[src/rtl/uart_tx_arbiter.sv]
// Round-robin arbiter sharing one UART byte transmitter among N_REQ sources.
// Frames are locked to their requester; a watchdog recovers from a stuck transmitter.
module uart_tx_arbiter #(
  parameter int N_REQ   = 4,
  parameter int GAP_CYC = 16,
  parameter int TO_CYC  = 60000,
  localparam int IDW    = $clog2(N_REQ)
) (
  input  logic               clk,
  input  logic               rst_n,
  input  logic [N_REQ-1:0]   req_valid,
  input  logic [8*N_REQ-1:0] req_data,
  input  logic [N_REQ-1:0]   req_last,
  output logic [N_REQ-1:0]   req_ready,
  output logic               tx_send_en,
  output logic [7:0]         tx_data,
  input  logic               tx_done,
  output logic               busy,
  output logic [IDW-1:0]     grant_id,
  output logic               err_timeout
);

  localparam int GAPN = (GAP_CYC == 0) ? 1 : GAP_CYC;
  localparam logic [15:0] GAP_LAST = 16'(GAPN - 1);
  localparam logic [15:0] TO_LAST  = 16'(TO_CYC - 1);

  typedef enum logic [1:0] {IDLE, LOAD, WAIT, GAP} state_e;

  state_e         state_q, state_d;
  logic [IDW-1:0] grantId_q, grantId_d;
  logic [IDW-1:0] rrPtr_q, rrPtr_d;
  logic           lock_q, lock_d;
  logic [15:0]    timer_q, timer_d;
  logic [15:0]    gapCnt_q, gapCnt_d;
  logic [7:0]     txData_q, txData_d;
  logic           sendEn_q, sendEn_d;
  logic           err_q, err_d;

  logic           found;
  logic [IDW-1:0] winner;
  int             idx;
  logic [7:0]     reqByte [N_REQ];

  for (genvar g = 0; g < N_REQ; g++) begin : g_bytes
    assign reqByte[g] = req_data[8*g +: 8];
  end

  // Scan starts just after the last winner so every requester gets a turn.
  always_comb begin
    found  = 1'b0;
    winner = '0;
    idx    = 0;
    for (int k = 1; k <= N_REQ; k++) begin
      idx = int'(rrPtr_q) + k;
      if (idx >= N_REQ) idx = idx - N_REQ;
      if (!found && req_valid[IDW'(idx)]) begin
        found  = 1'b1;
        winner = IDW'(idx);
      end
    end
  end

  always_comb begin
    state_d   = state_q;
    grantId_d = grantId_q;
    rrPtr_d   = rrPtr_q;
    lock_d    = lock_q;
    timer_d   = timer_q;
    gapCnt_d  = gapCnt_q;
    txData_d  = txData_q;
    sendEn_d  = 1'b0;
    err_d     = 1'b0;
    case (state_q)
      IDLE: begin
        if (found) begin
          grantId_d = winner;
          rrPtr_d   = winner;
          timer_d   = '0;
          state_d   = LOAD;
        end
      end
      LOAD: begin
        if (req_valid[grantId_q]) begin
          txData_d = reqByte[grantId_q];
          lock_d   = ~req_last[grantId_q];
          sendEn_d = 1'b1;
          timer_d  = '0;
          state_d  = WAIT;
        end else if (timer_q == TO_LAST) begin
          err_d    = 1'b1;
          lock_d   = 1'b0;
          gapCnt_d = '0;
          state_d  = GAP;
        end else begin
          timer_d = timer_q + 16'd1;
        end
      end
      WAIT: begin
        timer_d = timer_q + 16'd1;
        // A completion arriving on the expiry cycle still counts as success.
        if (tx_done) begin
          gapCnt_d = '0;
          state_d  = GAP;
        end else if (timer_q == TO_LAST) begin
          err_d    = 1'b1;
          lock_d   = 1'b0;
          gapCnt_d = '0;
          state_d  = GAP;
        end
      end
      GAP: begin
        gapCnt_d = gapCnt_q + 16'd1;
        if (gapCnt_q == GAP_LAST) begin
          if (lock_q) begin
            timer_d = '0;
            state_d = LOAD;
          end else begin
            state_d = IDLE;
          end
        end
      end
      default: state_d = IDLE;
    endcase
  end

  always_ff @(posedge clk or negedge rst_n) begin
    if (!rst_n) begin
      state_q   <= IDLE;
      grantId_q <= '0;
      rrPtr_q   <= IDW'(N_REQ - 1);
      lock_q    <= 1'b0;
      timer_q   <= '0;
      gapCnt_q  <= '0;
      txData_q  <= '0;
      sendEn_q  <= 1'b0;
      err_q     <= 1'b0;
    end else begin
      state_q   <= state_d;
      grantId_q <= grantId_d;
      rrPtr_q   <= rrPtr_d;
      lock_q    <= lock_d;
      timer_q   <= timer_d;
      gapCnt_q  <= gapCnt_d;
      txData_q  <= txData_d;
      sendEn_q  <= sendEn_d;
      err_q     <= err_d;
    end
  end

  always_comb begin
    req_ready = '0;
    if (state_q == LOAD) req_ready[grantId_q] = 1'b1;
  end

  assign tx_send_en  = sendEn_q;
  assign tx_data     = txData_q;
  assign busy        = (state_q != IDLE);
  assign grant_id    = grantId_q;
  assign err_timeout = err_q;

endmodule

[config.mk]
export PLATFORM = asap7
export DESIGN_NAME = uart_tx_arbiter
export DESIGN_NICKNAME = d
export VERILOG_FILES = /design/src/rtl/uart_tx_arbiter.sv
export SDC_FILE = /design/constraint.sdc
export NUM_CORES = 1
export LEC_CHECK = 0
export BUFFER_PORTS_ARGS = -buffer_cell BUFx2_ASAP7_75t_R
export CAP_MARGIN = 25
export CORE_MARGIN = 3
export CORE_UTILIZATION = 45
export CORNER = BC
export DETAILED_ROUTE_END_ITERATION = 7
export PLACE_DENSITY = 0.77
export SLEW_MARGIN = 10
export SYNTH_ARGS = -nofsm -noshare
export SYNTH_HDL_FRONTEND = slang
export SYNTH_SLANG_ARGS = --single-unit
[constraint.sdc]
# times in ps, capacitances in fF
create_clock -name clk -period 700 [get_ports clk]
set_input_delay 140 -clock clk [delete_from_list [all_inputs] [get_ports clk]]
set_output_delay 140 -clock clk [all_outputs]
set_load 1 [all_outputs]
==> metrics.yaml, run 1 <==
layout:
  n_antenna_cell: 0
  multiInputGateArea_um2: 22.4
  area_growth_pct: 18.7
  stdcell_count: 518
  nNetsFinal: 488
  design_area_um2: 53.5
  num-fill-cells: 528
  regArea_um2: 18.6
  layout_commonest_cell: "BUFx2"
  drive_gt1_share_pct: 28.9
  layout_common_cells: "BUFx2, INVx1, DFFASRHQNx1, TIEHIx1, NAND2x1"
min_path:
  hold_class: "reg2reg"
  hold_depth: 1
  hold_path_startpoint: "tx_data[4]$_DFFE_PN0P_"
  min_to: "tx_data[4]$_DFFE_PN0P_"
sta:
  rsz0062_at_grt: "false"
  max_freq_ghz: 2.82
  fin_tns_setup_ps: 0
  setup_slack_ps: 345
  layout_min_cycle_time_ps: 355
  worst_pin_slew_ps: 163
  max_slew_margin_pct: 49.1
  drv_slew: 0
  setup_viol: 0
  final-hold-violation-count: 0
  min_period_over_period_pct: 50.7
  finClkSkew_ps: 5.38
worst_setup_path:
  worstPathArrival_ps: 384
  cp-start-kind: "register"
  r2r_start: "grant_id[1]$_DFFE_PN0P_"
  critPathSlowestCell: "DFFASRHQNx1"
  path_class: "reg2reg"
  r2r-end: "gapCnt_q[14]$_DFFE_PN0P_"
  slowest_delay_ps: 72
  end_kind: "register"
  r2r_cells: 7
  rrSetupSlack_ps: 345
  worst-path-buf-inv: 2
  cp_top_family: "compound AO/OA/AOI/OAI gates"
  required_ps: 729
  path_max_fanout: 14
  cp_cell_sequence: "INVx1 -> OA211x2 -> OR3x1 -> INVx1 -> AO221x1 -> AO21x1 -> OA211x2"
route:
  post-route-drc-count: 0
  drt_iter0_markers: 78
  ant_nets: 0
  wl_per_cell_um: 1.83
  vias: 3344
  avgViaCountPerCell: 6.46
  wirelength_um: 947
  drt_pre_antenna_iters: 4
run_status:
  status: "completed"
power_and_ir_drop:
  leakage_nw: 25.3
  worst_ir_drop_vdd_mv: 2.23
  p_total_uw: 475
  p_per_area_nw_per_um2: 8880
die:
  core-area_um2: 96.6
  ios: 60
  start_util_pct: 46.7
  die_area_um2: 256
  rows: 36
  dieWidth_um: 16.0
  die_h_um: 16.0
cts:
  cts_sinks: 49
  post_cts_resized: 0
  clk_pin_slew_worst_paths_ps: 30
  clockRootBuffer: "BUFx2"
  h-tree-depth: 2
  numCtsBuffers: 5
  clk_latency_ps: 42
  cts_setup_buffers: 0
  clock_path_buffers: 2
  postCtsHoldBufs: 0
  cts_tree: "built"
global_routing:
  overflow: 0
  track_usage_pct: 4.41
  grt_pass1_vias: 3145
  grt_pass1_wl_mm: 1.52
  grt_max_degree: 50
placement:
  gp_congestion: 0.548
  dp_slack_ps: 304
  place_area_um2: 52.6
  dp_hpwl_um: 761
  port-buffer-count: 59
  dpl.cell_count: 510
synthesis:
  yosys.area.top_type: "DFFASRHQNx1"
  ys_ff_latch: 49
  avgSynthCellArea_um2: 0.130
  synth_area_leaders: "DFFASRHQNx1, NAND2x1, OA211x2"
  netlist_area_um2: 45.1
  yosysWarnings: 1
  synth_top_area_share_pct: 41.2
  yosysSeqAreaShare_pct: 41.2
  syn_inst: 348
  ys_types: 31
flow_run:
  max_cap_viol_count: 0
-- flip-flops by register name, summed over array words and instances, names as in the netlist --
register / flops
timer_q: 16
tx_send_en: 1
tx_data: 8
state_q: 2
gapCnt_q: 16
err_timeout: 1
rrPtr_q: 2
grant_id: 2
lock_q: 1
-- worst reg2reg max path: stages (launching register included) --
cell,delay (ps)
DFFASRHQNx1,72
INVx1,39
OA211x2,46
OR3x1,41
INVx1,51
AO221x1,52
AO21x1,21
OA211x2,20
-- per-layer routing --
metal,wire (um),GRT usage [%],vias to the layer above
M1,-,-,1332
M2,308,8.18,1812
M3,423,7.98,174
M4,193,4.73,26
M5,21,0.929,0
M6,0,0,0
M7,0,0,-
-- cell usage after synthesis (all sizes together) --
library cell and number:
AND3 16, OA21 12, TIEHI 1, AO21 20
AND2 11, INV 59, NOR3 1, XOR2 4
OR5 5, AOI211 2, OA211 24, AND4 3
BUF 19, AOI21 5, OR3 25, AO211 1
XNOR2 1, AO221 2, OA22 1, AO32 1
AO22 1, NAND2 36, DFFASRHQN 49, OR4 17
NOR2 6, OAI22 2, OR2 6, OAI21 18
-- cell families (layout without fill, tap and decap cells) --
logic type             after synthesis  after routing  synth area share [%]
XOR/XNOR                             5              5                  1.78
AO/OA/AOI/OAI                       89             89                  22.2
buffers and inverters               78            128                  9.02
AND/OR/NAND/NOR                    126            126                  25.7
flip-flops                          49             49                  41.2
other                                1             49                0.0970
-- cell type report --
| class | instances | area share [%] |
|---|---|---|
| clock buffers | 8 | 1.69 |
| inverters | 59 | 4.82 |
| multi-input cells | 220 | 41.9 |
| flip-flops and latches | 49 | 34.7 |
| well taps | 72 | 3.92 |
| tie cells | 49 | 4.01 |
| repair buffers | 61 | 8.96 |
-- per-stage QoR --
step | util, % | hold WS (ps)
detailed placement | 54.5 | 38.0
finish | 55.4 | 38.4
floorplan | - | 36.9
global route | 55.4 | 40.3
global placement | 54.0 | 38.0
CTS | 55.4 | 38.9
-- worst max-delay path by stage --
stage	start	to	depth (start not counted)
3_5_place_dp	req_valid[3]	gapCnt_q[14]$_DFFE_PN0P_	8
4_1_cts	grant_id[1]$_DFFE_PN0P_	gapCnt_q[14]$_DFFE_PN0P_	7
3_3_place_gp	req_valid[2]	gapCnt_q[14]$_DFFE_PN0P_	8
2_1_floorplan	req_valid[2]	timer_q[15]$_DFFE_PN0P_	6
5_1_grt	grant_id[1]$_DFFE_PN0P_	gapCnt_q[14]$_DFFE_PN0P_	7
6_report	grant_id[1]$_DFFE_PN0P_	gapCnt_q[14]$_DFFE_PN0P_	7
-- power by group --
part	switching, mW	internal, mW
clock network	0.0330	0.0309
logic	0.138	0.123
registers	0.0342	0.115
total	0.206	0.269
(Power assumes the default switching activity.)
==> run 2: changes to the inputs <==
- clock period: 700 -> 370 ps (I/O delays scaled with it)
==> metrics.yaml, run 2 (synthesized netlist as in run 1, its figures left out) <==
layout:
  n_antenna_cell: 0
  nNetsFinal: 489
  layout_commonest_cell: "BUFx2"
  regArea_um2: 18.6
  drive_gt1_share_pct: 29.1
  num-fill-cells: 560
  stdcell_count: 519
  multiInputGateArea_um2: 22.4
  area_growth_pct: 18.3
  layout_common_cells: "BUFx2, INVx1, DFFASRHQNx1, TIEHIx1, NAND2x1"
die:
  start_util_pct: 46.7
  die_area_um2: 256
  core-area_um2: 96.6
  rows: 36
  die_h_um: 16.0
  dieWidth_um: 16.0
  ios: 60
sta:
  drv_slew: 0
  fin_tns_setup_ps: 0
  layout_min_cycle_time_ps: 315
  setup_viol: 0
  setup_slack_ps: 55.2
  worst_pin_slew_ps: 161
  max_slew_margin_pct: 49.5
  min_period_over_period_pct: 85.1
  rsz0062_at_grt: "false"
  max_freq_ghz: 3.18
  finClkSkew_ps: 6.16
  final-hold-violation-count: 0
route:
  m3WireLength_um: 400
  wl_per_cell_um: 1.80
  vias: 3371
  wirelength_um: 934
  avgViaCountPerCell: 6.50
  wl_m2_um: 312
  wl_m4_um: 196
  drt_pre_antenna_iters: 4
  post-route-drc-count: 0
  ant_nets: 0
  drt_iter0_markers: 111
placement:
  dpl.cell_count: 511
  port-buffer-count: 59
  dp_slack_ps: 59.8
  gp_congestion: 0.530
  dp_hpwl_um: 737
power_and_ir_drop:
  power.net_switching_uw: 391
  worst_ir_drop_vdd_mv: 5.33
  p_seq_share_pct: 31.4
  clockPowerShare_pct: 12.7
  p_per_area_nw_per_um2: 16400
  combPwrFrac_pct: 55.9
  p_int_uw: 483
  leakage_nw: 24.9
  swShare_pct: 44.8
worst_setup_path:
  cp-start-kind: "register"
  worstPathArrival_ps: 345
  path_class: "reg2reg"
  crit_path_end: "gapCnt_q[14]$_DFFE_PN0P_"
  startpoint: "grant_id[1]$_DFFE_PN0P_"
  end_kind: "register"
  r2r-end: "gapCnt_q[14]$_DFFE_PN0P_"
  required_ps: 401
  path_max_fanout: 14
  r2r_start: "grant_id[1]$_DFFE_PN0P_"
  r2r_cells: 9
  rrSetupSlack_ps: 55
global_routing:
  track_usage_pct: 4.26
  overflow: 0
  grt_pass1_vias: 3012
  grt_max_degree: 50
  grt_pass1_wl_mm: 1.49
cts:
  h-tree-depth: 2
  clockRootBuffer: "BUFx2"
  cts_setup_buffers: 0
  clk_latency_ps: 44
  clock_path_buffers: 2
  cts_sinks: 49
  clk_pin_slew_worst_paths_ps: 36
  post_cts_resized: 0
  cts_tree: "built"
  numCtsBuffers: 5
  postCtsHoldBufs: 0
min_path:
  hold_class: "reg2reg"
  hold_path_startpoint: "tx_data[3]$_DFFE_PN0P_"
flow_run:
  max_cap_viol_count: 0
run_status:
  status: "completed"
==> run 2: changes by cell type in the layout (fill, tap and decap cells not counted), sizes merged <==
cell and delta:
BUF -1, INV +1, CKINVDC +1
==> run 2: how the worst min path moves through the flow <==
stage                                   endpoint  slack, ps  cells after the start
final                     tx_data[3]$_DFFE_PN0P_         39                      1
after global routing      tx_data[1]$_DFFE_PN0P_         40                      1
after CTS                 tx_data[6]$_DFFE_PN0P_         39                      1
after detailed placement  tx_data[6]$_DFFE_PN0P_         38                      1
after global placement    tx_data[3]$_DFFE_PN0P_         38                      1
after floorplan           tx_data[0]$_DFFE_PN0P_         37                      1
==> run 2: per-layer routing <==
layer | track usage [%] | up-vias
M1 | - | 1334
M2 | 8.07 | 1825
M3 | 7.34 | 182
M4 | 4.79 | 28
M5 | 0.944 | 2
M6 | 0 | 0
M7 | 0 | -
==> run 2: final cells by class <==
class / instances / share of cell area [%]
tap: 72 / 3.93
multi-input combinational: 220 / 42.0
clock buffer: 6 / 1.12
tie: 49 / 4.02
sequential: 49 / 34.8
timing repair buffer: 62 / 8.55
inverter: 59 / 4.84
clock inverter: 2 / 0.738
==> run 2: metrics by stage <==
stage | power (mW) | hold slack [ps] | util, % | instance area, um2
floorplan | 0.712 | 36.9 | - | 47.2
global placement | 0.766 | 37.9 | 54.2 | 52.4
detailed placement | 0.771 | 38.2 | 54.2 | 52.4
CTS | 0.879 | 39.0 | 55.3 | 53.4
global route | 0.913 | 40.0 | 55.3 | 53.4
finish | 0.874 | 38.8 | 55.3 | 53.4
==> run 2: power groups by stage <==
stage	Combinational, mW	Clock, mW	Sequential (mW)
after global placement	0.487	0	0.279
after global routing	0.517	0.118	0.279
final	0.488	0.111	0.275
after CTS	0.492	0.112	0.275
after detailed placement	0.491	0	0.280
after floorplan	0.453	0	0.259
==> run 2: worst max-delay path, cell delays in order, from the launching register on <==
cell and delay (ps):
DFFASRHQNx1 44, BUFx3 21, INVx1 26, OA211x2 42, OR3x1 41, INVx1 12
BUFx3 24, AO221x1 44, AO21x1 21, OA211x2 20
==> run 3: changes to the inputs <==
- BUFFER_PORTS_ARGS: -buffer_cell BUFx2_ASAP7_75t_R -> default
- CAP_MARGIN: 25 -> 0
- DONT_BUFFER_PORTS: default -> 1
- PLACE_DENSITY: 0.77 -> 0.71
==> metrics.yaml, run 3 (synthesized netlist as in run 1, its figures left out) <==
power_and_ir_drop:
  leakage_nw: 22.0
  p_per_area_nw_per_um2: 16800
  worst_ir_drop_vdd_mv: 3.77
cts:
  clk_pin_slew_worst_paths_ps: 35
  cts_tree: "built"
  clockRootBuffer: "BUFx2"
  numCtsBuffers: 5
  post_cts_resized: 0
  clock_path_buffers: 2
  postCtsHoldBufs: 0
  cts_setup_buffers: 0
  clk_latency_ps: 43
  h-tree-depth: 2
  cts_sinks: 49
route:
  vias: 3136
  ant_nets: 0
  post-route-drc-count: 0
  drt_pre_antenna_iters: 3
  avgViaCountPerCell: 6.83
  drt_iter0_markers: 139
  wirelength_um: 922
  wl_per_cell_um: 2.01
sta:
  worst_pin_slew_ps: 90.8
  drv_slew: 0
  final-hold-violation-count: 0
  fin_tns_setup_ps: 0
  max_freq_ghz: 3.14
  min_period_over_period_pct: 86.1
  finClkSkew_ps: 5.71
  max_slew_margin_pct: 71.6
  rsz0062_at_grt: "false"
  layout_min_cycle_time_ps: 318
  setup_viol: 0
die:
  ios: 60
  rows: 36
  start_util_pct: 46.7
  die_h_um: 16.0
  dieWidth_um: 16.0
  core-area_um2: 96.6
  die_area_um2: 256
layout:
  n_antenna_cell: 0
  design_area_um2: 48.7
  postLayoutCoreUtil_pct: 50.4
  num-fill-cells: 494
  layout_common_cells: "INVx1, DFFASRHQNx1, TIEHIx1"
  regArea_um2: 18.6
  area_growth_pct: 7.92
  multiInputGateArea_um2: 22.4
  layout_commonest_cell: "INVx1"
  drive_gt1_share_pct: 18.1
  nNetsFinal: 429
global_routing:
  grt_pass1_vias: 2813
  gr-usage-m3_pct: 7.42
  top_usage_layer: "M2"
  m4_usage_pct: 4.98
  grt_max_degree: 50
  overflow: 0
  grt_pass1_wl_mm: 1.45
  globalRoutem2Util_pct: 7.97
  track_usage_pct: 4.24
placement:
  place_area_um2: 48.0
  port-buffer-count: 0
  gp_congestion: 0.553
  dp_hpwl_um: 723
worst_setup_path:
  end_kind: "register"
  path_class: "reg2reg"
  cp-start-kind: "register"
  worstPathArrival_ps: 347
  required_ps: 398
  path_max_fanout: 14
run_status:
  status: "completed"
min_path:
  hold_class: "in2async"
flow_run:
  max_cap_viol_count: 0
-- run 3: changes by cell type in the layout (fill, tap and decap cells not counted), sizes merged --
| cell | change |
|---|---|
| CKINVDC | -1 |
| BUF | -59 |
-- run 3: routing by layer --
layer / wire length, um / up-vias
M2: 299 / 1715
M6: 0 / 0
M3: 398 / 186
M7: 0 / -
M5: 14 / 0
M1: - / 1214
M4: 210 / 21
-- run 3: final timing paths --
check	slack (ps)	depth (start not counted)	startpoint	end
hold / removal	11	0	rst_n	timer_q[3]$_DFFE_PN0P_
max in group asynchronous	334	0	rst_n	rrPtr_q[0]$_DFFE_PN1P_
hold reg to reg	39	1	tx_data[3]$_DFFE_PN0P_	tx_data[3]$_DFFE_PN0P_
setup / recovery	52	7	grant_id[1]$_DFFE_PN0P_	gapCnt_q[14]$_DFFE_PN0P_
min in group clk	39	1	tx_data[3]$_DFFE_PN0P_	tx_data[3]$_DFFE_PN0P_
setup reg to reg	52	7	grant_id[1]$_DFFE_PN0P_	gapCnt_q[14]$_DFFE_PN0P_
-- run 3: per-stage QoR --
stage	hold WS, ps	setup slack [ps]	total power [mW]	instances
floorplan	36.9	126	0.712	396
global placement	38.0	63.5	0.721	451
detailed placement	38.1	58.9	0.725	451
CTS	10.3	51.7	0.822	459
global route	9.34	33.7	0.855	459
finish	11.0	51.5	0.818	459
-- run 3: area by class of cell --
cell class	instances	share of cell area, %
multi-input combinational	220	46.0
sequential	49	38.2
inverter	59	5.30
tie	49	4.40
tap	72	4.31
clock buffer	7	1.26
timing repair buffer	2	0.359
clock inverter	1	0.150
-- run 3: worst max-delay path, stage by stage (launching register included) --
cell and delay [ps]:
DFFASRHQNx1 71, INVx1 15, OA211x2 34, OR3x1 40, INVx1 49, AO221x1 51
AO21x1 21, OA211x2 20
-- run 3: where the power goes --
group | switching [mW] | total [mW] | internal [mW]
clock | 0.0635 | 0.0992 | 0.0357
combinational | 0.247 | 0.438 | 0.191
sequential | 0.0623 | 0.281 | 0.218
